$ cat config.mk
export PLATFORM = asap7
export DESIGN_NAME = sector_write_deser
export DESIGN_NICKNAME = d
export VERILOG_FILES = /design/src/rtl/fpgahawk_pkg.sv /design/src/rtl/word_shifter.sv /design/src/rtl/sector_write_deser.sv
export SDC_FILE = /design/constraint.sdc
export NUM_CORES = 1
export LEC_CHECK = 0
export ABC_CLOCK_PERIOD_IN_PS = 250
export BUFFER_PORTS_ARGS = -buffer_cell BUFx2_ASAP7_75t_R
export CAP_MARGIN = 20
export CORE_AREA = 1 1 10.2 10.4
export CORNER = BC
export CTS_BUF_LIST = BUFx16f_ASAP7_75t_R
export DETAILED_ROUTE_END_ITERATION = 7
export DIE_AREA = 0 0 11.2 11.4
export PLACE_DENSITY_LB_ADDON = 0.2
export SLEW_MARGIN = 10
export SYNTH_ARGS = -nofsm -noshare
export SYNTH_HDL_FRONTEND = slang
export SYNTH_SLANG_ARGS = --single-unit
$ cat constraint.sdc
# times in ps, capacitances in fF
create_clock -name clk -period 250 [get_ports clk]
set_input_delay 50 -clock clk [delete_from_list [all_inputs] [get_ports clk]]
set_output_delay 50 -clock clk [all_outputs]
set_load 2 [all_outputs]
$ cat src/rtl/fpgahawk_pkg.sv
// Shared types and defaults for the write-path deserializer.
// State encoding and parameter defaults live here.
package fpgahawk_pkg;

  typedef enum logic [2:0] {
    IDLE,
    HUNT,
    CAPTURE,
    PAD,
    FLUSH
  } wr_state_t;

  localparam logic DEF_SYNC_EN = 1'b1;
  localparam logic DEF_PAD_BIT = 1'b0;

endpackage

$ cat src/rtl/word_shifter.sv
// Serial-to-parallel word assembler with bit counter.
// Exposes the completed word and a padded partial word.
module word_shifter #(
  parameter int unsigned WORD_W    = 8,
  parameter bit          MSB_FIRST = 1'b1,
  parameter logic        PAD_BIT   = 1'b0
) (
  input  logic              clk,
  input  logic              rst,
  input  logic              clr,
  input  logic              shift_en,
  input  logic              bit_in,
  output logic              word_done,
  output logic              pending,
  output logic [WORD_W-1:0] full_word,
  output logic [WORD_W-1:0] pad_word
);

  localparam int unsigned CW = $clog2(WORD_W + 1);
  localparam logic [CW-1:0] LAST = CW'(WORD_W - 1);
  localparam logic [CW-1:0] FULL = CW'(WORD_W);

  logic [WORD_W-1:0] sr_q, sr_d, base_sr;
  logic [CW-1:0]     cnt_q, cnt_d, base_cnt;
  logic [CW-1:0]     gap;
  logic [WORD_W-1:0] ones;

  // Shift the incoming bit in and advance the bit counter.
  always_comb begin
    base_sr  = clr ? '0 : sr_q;
    base_cnt = clr ? '0 : cnt_q;
    if (MSB_FIRST) begin
      full_word = {base_sr[WORD_W-2:0], bit_in};
    end else begin
      full_word = {bit_in, base_sr[WORD_W-1:1]};
    end
    word_done = shift_en && (base_cnt == LAST);
    sr_d      = base_sr;
    cnt_d     = base_cnt;
    if (shift_en) begin
      sr_d  = full_word;
      cnt_d = word_done ? '0 : base_cnt + 1'b1;
    end
  end

  // Align the pending bits and fill the missing positions.
  always_comb begin
    ones    = '1;
    gap     = FULL - cnt_q;
    pending = (cnt_q != '0);
    if (MSB_FIRST) begin
      pad_word = (sr_q << gap)
               | (PAD_BIT ? (ones >> cnt_q) : '0);
    end else begin
      pad_word = (sr_q >> gap)
               | (PAD_BIT ? ~(ones >> gap) : '0);
    end
  end

  // Shift register and bit counter state.
  always_ff @(posedge clk or posedge rst) begin
    if (rst) begin
      sr_q  <= '0;
      cnt_q <= '0;
    end else begin
      sr_q  <= sr_d;
      cnt_q <= cnt_d;
    end
  end

endmodule

$ cat src/rtl/sector_write_deser.sv
// Sector write-path deserializer: sync hunt, word assembly,
// buffer writes, partial-word padding and end-of-sector flush.
module sector_write_deser
  import fpgahawk_pkg::*;
#(
  parameter int unsigned WORD_W    = 8,
  parameter int unsigned ADDR_W    = 9,
  parameter bit          SYNC_EN   = DEF_SYNC_EN,
  parameter bit          MSB_FIRST = 1'b1,
  parameter logic        PAD_BIT   = DEF_PAD_BIT
) (
  input  logic              clk,
  input  logic              rst,
  input  logic              wr_data,
  input  logic              new_data,
  input  logic              data_area,
  output logic [ADDR_W-1:0] addr_out,
  output logic [WORD_W-1:0] data_out,
  output logic              wr_en,
  output logic              wr_flush,
  output logic [ADDR_W:0]   word_count,
  output logic              overflow
);

  localparam logic [ADDR_W:0] DEPTH_C = {1'b1, {ADDR_W{1'b0}}};

  wr_state_t         state_q, state_d;
  logic [ADDR_W-1:0] addr_q, addr_d;
  logic [ADDR_W:0]   word_count_q, word_count_d;
  logic              overflow_q, overflow_d;
  logic              wr_en_q, wr_en_d;
  logic              wr_flush_q, wr_flush_d;
  logic [ADDR_W-1:0] addr_out_q, addr_out_d;
  logic [WORD_W-1:0] data_out_q, data_out_d;

  logic              sh_clr, sh_en, start, do_write;
  logic              word_done, pending;
  logic [WORD_W-1:0] full_word, pad_word, wdata;

  word_shifter #(
    .WORD_W    (WORD_W),
    .MSB_FIRST (MSB_FIRST),
    .PAD_BIT   (PAD_BIT)
  ) u_shift (
    .clk       (clk),
    .rst       (rst),
    .clr       (sh_clr),
    .shift_en  (sh_en),
    .bit_in    (wr_data),
    .word_done (word_done),
    .pending   (pending),
    .full_word (full_word),
    .pad_word  (pad_word)
  );

  // Next state, buffer write issue, counters and overflow.
  always_comb begin
    state_d      = state_q;
    addr_d       = addr_q;
    word_count_d = word_count_q;
    overflow_d   = overflow_q;
    wr_en_d      = 1'b0;
    wr_flush_d   = 1'b0;
    addr_out_d   = addr_out_q;
    data_out_d   = data_out_q;
    sh_clr       = 1'b0;
    sh_en        = 1'b0;
    start        = 1'b0;
    do_write     = 1'b0;
    wdata        = '0;
    unique case (state_q)
      IDLE: begin
        if (data_area) begin
          start = 1'b1;
          sh_en = !SYNC_EN && new_data;
        end
      end
      HUNT: begin
        if (!data_area) begin
          wr_flush_d = 1'b1;
          state_d    = FLUSH;
        end else if (new_data && wr_data) begin
          state_d = CAPTURE;
        end
      end
      CAPTURE: begin
        if (!data_area) begin
          if (pending) begin
            do_write = 1'b1;
            wdata    = pad_word;
            state_d  = PAD;
          end else begin
            wr_flush_d = 1'b1;
            state_d    = FLUSH;
          end
        end else begin
          sh_en = new_data;
          if (word_done) begin
            do_write = 1'b1;
            wdata    = full_word;
          end
        end
      end
      PAD: begin
        wr_flush_d = 1'b1;
        state_d    = FLUSH;
      end
      FLUSH: begin
        state_d = IDLE;
        start   = data_area;
      end
      default: state_d = IDLE;
    endcase
    if (start) begin
      sh_clr       = 1'b1;
      addr_d       = '0;
      word_count_d = '0;
      overflow_d   = 1'b0;
      state_d      = SYNC_EN ? HUNT : CAPTURE;
    end
    if (do_write) begin
      if (word_count_q == DEPTH_C) begin
        overflow_d = 1'b1;
      end else begin
        wr_en_d      = 1'b1;
        addr_out_d   = addr_q;
        data_out_d   = wdata;
        addr_d       = addr_q + 1'b1;
        word_count_d = word_count_q + 1'b1;
      end
    end
  end

  // State, counters and registered outputs.
  always_ff @(posedge clk or posedge rst) begin
    if (rst) begin
      state_q      <= IDLE;
      addr_q       <= '0;
      word_count_q <= '0;
      overflow_q   <= 1'b0;
      wr_en_q      <= 1'b0;
      wr_flush_q   <= 1'b0;
      addr_out_q   <= '0;
      data_out_q   <= '0;
    end else begin
      state_q      <= state_d;
      addr_q       <= addr_d;
      word_count_q <= word_count_d;
      overflow_q   <= overflow_d;
      wr_en_q      <= wr_en_d;
      wr_flush_q   <= wr_flush_d;
      addr_out_q   <= addr_out_d;
      data_out_q   <= data_out_d;
    end
  end

  assign addr_out   = addr_out_q;
  assign data_out   = data_out_q;
  assign wr_en      = wr_en_q;
  assign wr_flush   = wr_flush_q;
  assign word_count = word_count_q;
  assign overflow   = overflow_q;

endmodule

* Word-level counts from Yosys, hierarchy flattened *
Index checks and enable logic that the tools add are counted.

word-level totals
  bits in registers = 54
  input bits = 5
  output and inout port bits = 30
  logic and storage cells = 72

operators by class
  $add $sub $neg = 4
  reductions and logical operators = 7
  shifts and indexed selects = 1
  equality and inequality tests = 9
  multiplexer cells = 39
  bitwise logic cells = 1

operators by type and width
  cell                   count
  $mux 8                 6
  $mux 10                3
  $mux 9                 3
  $mux 1                 16
  $mux 3                 5
  $mux 4                 3
  $pmux 3 s4             1
  $add 10x1->10 const B  1
  $eq 10x10->1 const B   1
  $add 9x1->9 const B    1
  $shl 8x4->8            1
  $eq 3x2->1 const B     2
  $add 4x1->4 const B    1
  $eq 4x3->1 const B     1
  $ne 4x4->1 const B     1
  $reduce_bool 4->1      1
  $sub 4x4->4 const A    1
  $eq 3x1->1 const B     1
  $eq 3x3->1 const B     1
  $logic_not 3->1        1
  $ne 3x3->1 const B     1
  $pmux 1 s3             1
  $reduce_and 3->1       1
  $logic_and 1x1->1      2
  5 further kinds        5

* Logic depth before layout (Yosys ltp) *
Gate-level depths: netlist (run 1).

  depth after elaboration = 10
  depth in mapped cells = 9
  depth with buffers taken out = 6

* Hierarchy *
A second synthesis (run 1) with hierarchy kept.

unflattened totals
  cells, all modules = 339
  area total of the unflattened synthesis = 45.694 um^2

by module, submodules not included
  module              times used  area each (um^2)  cells each  seq. area each (um^2)
  sector_write_deser  1           31.639            225         15.921
  word_shifter        1           14.055            114         4.549

* Least setup slack after synthesis (run 1) *
No wires, ideal clock.

  path type = input -> register
  from = input port data_area
  to = register data_out_q[1], in the netlist data_out[1]
  data required time = 235.3 ps
  cell stages on the path = 8
  buffers on the path = 3
  setup time = 14.7 ps
  path slack = 18.6 ps
  arrival = 216.7 ps
  cell sequence = BUFx6f > AND3x2 > BUFx6f > OR5x1 > AO211x2 > BUFx3 > NAND2x1 > OA31x2

between the ends
  word-level cells in the longest chain between the ends = 10
  elaborated cells on any way between the ends = 16
  classes of those cells = eq/ne: 1; mux: 13; reduce/logical: 2

ends and longest elaborated chain
  element                     line                       text
  start, declared             sector_write_deser.sv:16   input logic data_area,
  $mux 1                      sector_write_deser.sv:73   if (data_area) begin
  $pmux 1 s2                  sector_write_deser.sv:71   unique case (state_q)
  $mux 1                      sector_write_deser.sv:114  if (start) begin
  $mux 4                      word_shifter.sv:31         base_cnt = clr ? '0 : cnt_q;
  $eq 4x3->1                  word_shifter.sv:37         word_done = shift_en && (base_cnt == LAST);
  $logic_and 1x1->1           word_shifter.sv:37
  $mux 1                      sector_write_deser.sv:98   if (word_done) begin
  $mux 1                      sector_write_deser.sv:87   if (!data_area) begin
  $mux 1                      sector_write_deser.sv:71
  $reduce_and 2->1 (no line)  --
  end signal, assigned        sector_write_deser.sv:153  data_out_q <= data_out_d;
  end, declared               sector_write_deser.sv:34   logic [WORD_W-1:0] data_out_q, data_out_d;

Parallel ways exist; a longest one is shown, timed or not. The select of a mux whose other input is x is not followed.
A chain may end at the register's enable or synchronous reset.

* Worst setup path in the final report (run 1) *
  from = register state_q[0]
  to = register data_out_q[5], in the netlist data_out[5]

between the ends
  word-level cells in the longest chain between the ends = 10
  elaborated cells on any way between the ends = 17
  classes of those cells = eq/ne: 3; mux: 11; reduce/logical: 3

ends and longest elaborated chain
  element                                               line                       text
  start, declared                                       sector_write_deser.sv:27   wr_state_t state_q, state_d;
  start signal, assigned                                sector_write_deser.sv:146  state_q <= state_d;
  $eq 3x3->1 / $logic_not 3->1 (equally long branches)  sector_write_deser.sv:71
  $pmux 1 s2                                            sector_write_deser.sv:71
  $mux 1                                                sector_write_deser.sv:114
  $mux 4                                                word_shifter.sv:31
  $eq 4x3->1                                            word_shifter.sv:37
  $logic_and 1x1->1                                     word_shifter.sv:37
  $mux 1                                                sector_write_deser.sv:98
  $mux 1                                                sector_write_deser.sv:87
  $mux 1                                                sector_write_deser.sv:71
  $reduce_and 2->1 (no line)                            --

Parallel ways exist; a longest one is shown, timed or not. The select of a mux whose other input is x is not followed.

==> results of run 1 <==
sequential cells by signal, indices dropped and copies added (netlist names):
| register | flops |
|---|---|
| addr_out | 9 |
| addr_q | 9 |
| data_out | 8 |
| overflow | 1 |
| state_q | 3 |
| u_shift.cnt_q | 4 |
| u_shift.sr_q | 8 |
| word_count | 10 |
| wr_en | 1 |
| wr_flush | 1 |
power by group:
part           switching, mW  leakage (nW)  internal (mW)  total (mW)
Clock                  0.129          1.81          0.189       0.318
Combinational         0.0680          21.1         0.0527       0.121
Sequential            0.0182          5.83          0.246       0.264
worst max-delay path: cells and delay by family (launching register included):
kind	cells	cell delay, ps
DFF	1	55
buffers and inverters	1	19
AOI/OAI and AO/OA	2	38
and+or+nand+nor	2	100
final timing paths:
| check | startpoint | to | slack [ps] | cells after the start |
|---|---|---|---|---|
| max in group asynchronous | rst | u_shift.sr_q[1]$_DFF_PP0_ | 167 | 3 |
| hold reg to reg | data_out[7]$_DFFE_PP0P_ | data_out[7]$_DFFE_PP0P_ | 41 | 1 |
| setup reg to reg | state_q[0]$_DFFE_PP0P_ | data_out[5]$_DFFE_PP0P_ | 20 | 5 |
| min in group asynchronous | rst | word_count[3]$_DFF_PP0_ | 51 | 3 |
| hold / removal | wr_data | u_shift.sr_q[0]$_DFF_PP0_ | 36 | 2 |
| setup / recovery | state_q[0]$_DFFE_PP0P_ | data_out[5]$_DFFE_PP0P_ | 20 | 5 |
cell usage after synthesis:
| cell | n | area (µm²) |
|---|---|---|
| AND2x2 | 8 | 0.700 |
| AND3x1 | 7 | 0.612 |
| AND3x2 | 1 | 0.102 |
| AND4x1 | 6 | 0.612 |
| AO211x2 | 2 | 0.467 |
| AO21x1 | 29 | 2.54 |
| AO221x1 | 1 | 0.146 |
| AO22x1 | 1 | 0.131 |
| AO32x1 | 1 | 0.117 |
| AOI211x1 | 3 | 0.525 |
| AOI21x1 | 4 | 0.467 |
| AOI22x1 | 2 | 0.292 |
| BUFx12f | 1 | 0.262 |
| BUFx2 | 11 | 0.802 |
| BUFx3 | 4 | 0.350 |
| BUFx4f | 1 | 0.117 |
| BUFx6f | 2 | 0.292 |
| DFFASRHQNx1 | 54 | 20.5 |
| INVx1 | 54 | 2.36 |
| INVx4 | 1 | 0.0875 |
| NAND2x1 | 29 | 2.54 |
| NAND2x2 | 1 | 0.146 |
| NOR2x1 | 12 | 1.05 |
| NOR3x1 | 1 | 0.160 |
| OA211x2 | 16 | 1.87 |
| OA21x2 | 20 | 2.04 |
| OA22x2 | 4 | 0.583 |
| OA31x2 | 2 | 0.437 |
| OAI21x1 | 12 | 1.40 |
| OAI22x1 | 5 | 0.729 |
| OR2x2 | 15 | 1.31 |
| OR3x1 | 16 | 1.40 |
| OR4x1 | 7 | 0.714 |
| OR5x1 | 5 | 0.583 |
| TIEHIx1 | 1 | 0.0437 |
| XNOR2x2 | 4 | 0.642 |
routing by layer:
layer	routed length, µm	track usage [%]	up-vias
M6	0	0	0
M1	-	-	1270
M7	0	0	-
M3	431	16.6	147
M2	295	18.1	1868
M4	62	2.03	26
M5	22	2.26	0
area by class of cell:
type | count | area (µm²)
multi-input combinational | 214 | 22.3
clock buffer | 5 | 1.60
sequential | 54 | 20.5
clock inverter | 3 | 0.248
tie | 54 | 2.36
timing repair buffer | 41 | 3.15
tap | 68 | 1.98
fill | 458 | 29.2
inverter | 55 | 2.45
kinds of logic after synthesis:
logic type | synth area share, %
simple gates | 21.1
compound gates | 24.9
buf+inv | 9.07
flops | 43.5
xor+xnor | 1.36
other cells | 0.0929
==> impl_metrics.tcl, run 1 <==
set metrics [dict create \
    crit_path_max_incr_delay_ps 58 \
    place.gp.congestion 0.516 \
    grt_pass1_vias 3055 \
    fp-row-count 34 \
    portBuffers 34 \
    ant_nets 0 \
    cp_cell_sequence "INVx1, OR4x1, OR5x1, OA21x2, AOI22x1" \
    place_ws_ps 14.4 \
    postSynthCellCount 343 \
    core_um2 83.8 \
    cts.sinks 54 \
    grt_pass1_wl_mm 1.36 \
    cts_root_buffer "BUFx16f" \
    whs_ps 36.5 \
    ctsHoldBuffers 0 \
    final_nets 430 \
    utilization_pct 65.1 \
    antenna_cells 0 \
    post-route-period-util_pct 91.9 \
    drt_iter0_markers 98 \
    dp_cells 486 \
    drv_slew 0 \
    path_clk_slew_ps 11 \
    area_growth_pct 15.9 \
    cts_tree "built" \
    cts_setup_buffers 0 \
    yosysUniqueCellTypes 36 \
    die_h_um 11.4 \
    period_needed_ps 230 \
    vias 3311 \
    path_class "register to register" \
    ys_seq_area_share_pct 43.5 \
    synth-seq-cells 54 \
    rsz0062_at_grt "false" \
    drive_above_1_share_pct 28.9 \
    stdcell_area_um2 54.6 \
    final_cell_mix "54 x INVx1, 54 x DFFASRHQNx1, 54 x TIEHIx1" \
    maxCapViolations 0 \
    fmax_mhz 4350 \
    drtPass1Iterations 4 \
    grt_use_total_pct 8.00 \
    postSynthAreaPerCell_um2 0.137 \
    status "completed" \
    setup_viol 0 \
    die_w_um 11.2 \
    cp-start-kind "register" \
    routed_via_density 6.70 \
    io-pin-count 35 \
    routedWlPerCell_um 1.64 \
    wl_um 810 \
    cp_slowest_cell "OR5x1" \
    drc 0 \
    ir_drop_v 0.00592 \
    power_uw 703 \
    numCtsBuffers 5 \
    skew_ps 3.44 \
    insertion_delay_ps 33 \
    power.density_nw_per_um2 12900 \
    cts.path.max_buffers 2 \
    crit_path_max_fanout 7 \
    worst_pin_slew_ps 124 \
    hpwlAfterDp_um 594 \
    place_area_um2 52.7 \
    cp.required_ps 267 \
    fin_tns_setup_ps 0 \
    cts_resized 0 \
    grt_max_degree 55 \
    dieArea_um2 128 \
    hold_class "input pin to register" \
    max_slew_margin_pct 61.3 \
    start_util_pct 56.2 \
    cts_max_level 2 \
    worstPathArrival_ps 247 \
    synth_area_um2 47.1 \
    fin_ws_ps 20.3 \
    grt_overflow_total 0 \
    cp-end-kind "register" \
    final_cells 494 \
    synth_warnings 1 \
    finalHoldViolCount 0 \
    leakage_nw 28.7 \
]
(Power assumes the default switching activity.)
==> run 2: changes to the inputs <==
--- a/config.mk
+++ b/config.mk
@@ -8,5 +8,4 @@
 export ABC_CLOCK_PERIOD_IN_PS = 250
 export BUFFER_PORTS_ARGS = -buffer_cell BUFx2_ASAP7_75t_R
-export CAP_MARGIN = 20
 export CORE_AREA = 1 1 10.2 10.4
 export CORNER = BC
==> constraint.sdc (replaced) <==
# times in ps, capacitances in fF
create_clock -name clk -period 250 [get_ports clk]
set_input_delay 12.5 -clock clk [delete_from_list [all_inputs] [get_ports clk]]
set_output_delay 12.5 -clock clk [all_outputs]
set_load 2 [all_outputs]
==> impl_metrics.tcl, run 2 (synthesis gave the netlist of run 1 again) <==
set metrics [dict create \
    status "completed" \
    mostFrequentLayoutCell "INVx1" \
    worst_pin_slew_ps 122 \
    crit_path_max_incr_delay_ps 55 \
    leakage_nw 29.2 \
    drtPass1Iterations 3 \
    start_util_pct 56.2 \
    cts_max_level 2 \
    fin_tns_setup_ps 0 \
    power_uw 698 \
    crit_path_max_fanout 21 \
    final_cell_mix "55 x INVx1, 54 x DFFASRHQNx1, 54 x TIEHIx1" \
    grt_pass1_wl_mm 1.37 \
    regArea_um2 20.5 \
    cp-end-kind "register" \
    hpwlAfterDp_um 582 \
    routedWlPerCell_um 1.61 \
    dieArea_um2 128 \
    fp-row-count 34 \
    drt_iter0_markers 123 \
    maxCapViolations 0 \
    cp_slowest_cell "DFFASRHQNx1" \
    cp_cell_sequence "AND3x2, OR5x1, AO211x2, BUFx3, NAND2x2, OAI22x1" \
    skew_ps 2.88 \
    top_layer_used "M5" \
    wl_m2_um 295 \
    hold_class "input pin to register" \
    multi_input_comb_area_um2 22.3 \
    rsz0062_at_grt "false" \
    io-pin-count 35 \
    grt_pass1_vias 3104 \
    insertion_delay_ps 33 \
    numCtsBuffers 5 \
    cts_tree "built" \
    final_nets 435 \
    max_slew_margin_pct 61.9 \
    ant_nets 0 \
    ir_drop_v 0.00460 \
    power.density_nw_per_um2 12700 \
    m3_length_um 430 \
    cp.required_ps 266 \
    area_growth_pct 16.6 \
    cts.sinks 54 \
    cts.path.max_buffers 2 \
    n_fill_cell 482 \
    grt_max_degree 55 \
    fmax_mhz 4270 \
    ctsHoldBuffers 1 \
    finalHoldViolCount 0 \
    setup_viol 0 \
    worstPathArrival_ps 251 \
    grt_overflow_total 0 \
    whs_ps 5.09 \
    cp-start-kind "register" \
    cts_resized 0 \
    antenna_cells 0 \
    vias 3269 \
    wl_um 803 \
    core_um2 83.8 \
    post-route-period-util_pct 93.8 \
    place.gp.congestion 0.527 \
    drc 0 \
    die_w_um 11.2 \
    portBuffers 34 \
    cts_setup_buffers 0 \
    period_needed_ps 234 \
    stdcell_area_um2 54.9 \
    die_h_um 11.4 \
    routed_via_density 6.55 \
    place_area_um2 53.0 \
    path_class "register to register" \
    path_clk_slew_ps 11 \
    drv_slew 0 \
    drive_above_1_share_pct 29.5 \
    grt_use_total_pct 7.90 \
    largest_reg_flops 10 \
    cts_root_buffer "BUFx16f" \
    m4WireLength_um 57 \
]
run 2: layout make-up:
type                    instances  area share, %
flip-flops and latches         54           37.3
clock buffers                   5           2.92
inverters                      55           4.46
clock inverters                 3          0.372
well taps                      68           3.61
multi-input cells             214           40.6
tie cells                      54           4.30
repair buffers                 46           6.40
run 2: worst paths after layout:
kind                                          from                 endpoint  slack (ps)  depth (start not counted)
setup / recovery            state_q[0]$_DFFE_PP0P_      addr_q[3]$_DFF_PP0_          16                          6
hold / removal                            new_data   state_q[0]$_DFFE_PP0P_           5                          3
setup reg to reg            state_q[0]$_DFFE_PP0P_      addr_q[3]$_DFF_PP0_          16                          6
hold reg to reg            data_out[5]$_DFFE_PP0P_  data_out[5]$_DFFE_PP0P_          39                          1
max in group asynchronous                      rst  data_out[2]$_DFFE_PP0P_         206                          3
min in group asynchronous                      rst  word_count[3]$_DFF_PP0_          15                          3
run 2: critical path, delay by kind of cell (launching register included):
family,cells,cell delay (ps)
AOI/OAI and AO/OA,2,46
buffers and inverters,1,33
DFF,1,55
and+or+nand+nor,3,78
run 2: metrics by stage:
step / setup WS (ps) / instances / utilization [%]
final: 15.6 / 499 / 65.5
after global routing: 8.64 / 499 / 65.5
after CTS: 18.6 / 499 / 65.5
after detailed placement: 20.7 / 490 / 63.3
after global placement: 23.0 / 490 / 63.3
after floorplan: 24.5 / 396 / -
run 2: report_power, final:
group          switching, mW  internal (mW)
logic                 0.0697         0.0538
clock network          0.126          0.188
registers             0.0160          0.246
run 2: metal layers:
| metal | GRT usage (%) | vias up |
|---|---|---|
| M3 | 17.1 | 160 |
| M1 | - | 1280 |
| M2 | 17.6 | 1800 |
| M6 | 0 | 0 |
| M5 | 1.82 | 0 |
| M7 | 0 | - |
| M4 | 1.84 | 29 |
==> run 3: changes to the inputs <==
==> constraint.sdc (replaced) <==
# times in ps, capacitances in fF
create_clock -name clk -period 250 [get_ports clk]
set_input_delay 37.5 -clock clk [delete_from_list [all_inputs] [get_ports clk]]
set_output_delay 37.5 -clock clk [all_outputs]
set_load 2 [all_outputs]
==> impl_metrics.tcl, run 3 (synthesis gave the netlist of run 1 again) <==
set metrics [dict create \
    holdPathStages 2 \
    drt_iter0_markers 75 \
    fmax_mhz 4240 \
    cts_root_buffer "BUFx16f" \
    cp-start-kind "register" \
    vias 3297 \
    drtPass1Iterations 3 \
    grt_pass1_wl_mm 1.34 \
    die_w_um 11.2 \
    hp-start "wr_data" \
    place_ws_ps 17.7 \
    die_h_um 11.4 \
    grt_max_degree 37 \
    final_nets 434 \
    hpwlAfterDp_um 578 \
    dieArea_um2 128 \
    routed_via_density 6.63 \
    cts.sinks 54 \
    worst_pin_slew_ps 125 \
    core_um2 83.8 \
    ctsHoldBuffers 0 \
    cp.required_ps 266 \
    regToRegStartpoint "state_q[0]$_DFFE_PP0P_" \
    wl_m2_um 294 \
    hold_class "input pin to register" \
    grt_pass1_vias 3016 \
    cts_setup_buffers 0 \
    grt_use_total_pct 7.75 \
    drv_slew 0 \
    fin_tns_setup_ps 0 \
    io-pin-count 35 \
    place_area_um2 53.1 \
    ir_drop_v 0.00452 \
    rrSetupSlack_ps 14 \
    cp-end-kind "register" \
    utilization_pct 65.4 \
    drc 0 \
    maxCapViolations 0 \
    max_slew_margin_pct 61.0 \
    cts_resized 0 \
    drive_above_1_share_pct 29.4 \
    worstPathArrival_ps 252 \
    skew_ps 2.82 \
    wl_um 779 \
    fp-row-count 34 \
    n_fill_cell 477 \
    portBuffers 34 \
    area_growth_pct 16.3 \
    place.gp.congestion 0.528 \
    cts.path.max_buffers 2 \
    path_class "register to register" \
    rsz0062_at_grt "false" \
    final_cell_mix "54 x INVx1, 54 x DFFASRHQNx1, 54 x TIEHIx1" \
    antenna_cells 0 \
    insertion_delay_ps 32 \
    status "completed" \
    crit_path_max_fanout 21 \
    stdcell_area_um2 54.8 \
    finalHoldViolCount 0 \
    leakage_nw 29.1 \
    setup_viol 0 \
    ant_nets 0 \
    power.density_nw_per_um2 12500 \
    fin_ws_ps 14.4 \
    path_clk_slew_ps 10 \
    rr_worst_depth 6 \
    grt_overflow_total 0 \
    whs_endpoint "u_shift.sr_q[0]$_DFF_PP0_" \
    cts_max_level 2 \
    numCtsBuffers 5 \
    cts_tree "built" \
    post-route-period-util_pct 94.3 \
    period_needed_ps 236 \
    routedWlPerCell_um 1.57 \
    r2r-end "addr_q[3]$_DFF_PP0_" \
    start_util_pct 56.2 \
    m4WireLength_um 56 \
    largest_reg_flops 10 \
    m3_length_um 414 \
]
[run 3: cell types whose count changed in the layout (fill, tap and decap cells not counted)]
cell,change
INVx2,+2
BUFx2,-1
BUFx3,-1
BUFx6f,+1
INVx1,-1
INVx3,-1
INVx4,-1
[run 3: power breakdown]
part	internal (mW)	switching (mW)	leakage (nW)
Sequential	0.246	0.0167	5.83
Combinational	0.0540	0.0690	21.6
Clock	0.185	0.116	1.70
Total	0.485	0.202	29.1
[run 3: worst max path at each step]
stage                           startpoint                       to  slack (ps)  depth (start not counted)
CTS                 state_q[0]$_DFFE_PP0P_      addr_q[3]$_DFF_PP0_          18                          6
floorplan           state_q[0]$_DFFE_PP0P_  data_out[1]$_DFFE_PP0P_          24                          7
global placement                 data_area      addr_q[3]$_DFF_PP0_          19                          7
detailed placement               data_area      addr_q[3]$_DFF_PP0_          18                          7
finish              state_q[0]$_DFFE_PP0P_      addr_q[3]$_DFF_PP0_          14                          6
global route        state_q[0]$_DFFE_PP0P_      addr_q[3]$_DFF_PP0_           6                          6
[run 3: area by class of cell]
class / count / area [µm²] / share of cell area, %
clock buffers: 5 / 1.60 / 2.93
clock inverters: 2 / 0.117 / 0.213
inverters: 55 / 2.45 / 4.47
multi-input cells: 214 / 22.3 / 40.7
flip-flops and latches: 54 / 20.5 / 37.4
well taps: 68 / 1.98 / 3.62
tie cells: 54 / 2.36 / 4.31
repair buffers: 45 / 3.50 / 6.39
[run 3: stage by stage]
step | std cells | hold slack [ps] | power, mW
after floorplan | 396 | 37.2 | 0.362
after global placement | 490 | 38.5 | 0.389
after detailed placement | 490 | 38.6 | 0.390
after CTS | 497 | 24.2 | 0.690
after global routing | 497 | 23.1 | 0.707
final | 497 | 24.4 | 0.687
[run 3: worst max-delay path: stages (launching register included)]
cell         delay, ps
DFFASRHQNx1         55
AND3x2              28
OR5x1               26
AO211x2             32
BUFx3               32
NAND2x2             24
OAI22x1             14
[run 3: metal layers]
| layer | track usage [%] | vias up | part of all wire [%] |
|---|---|---|---|
| M7 | 0 | - | 0 |
| M5 | 1.59 | 0 | 1.8 |
| M1 | - | 1277 | - |
| M4 | 1.91 | 27 | 7.2 |
| M6 | 0 | 0 | 0 |
| M3 | 16.1 | 157 | 53 |
| M2 | 18.1 | 1836 | 38 |
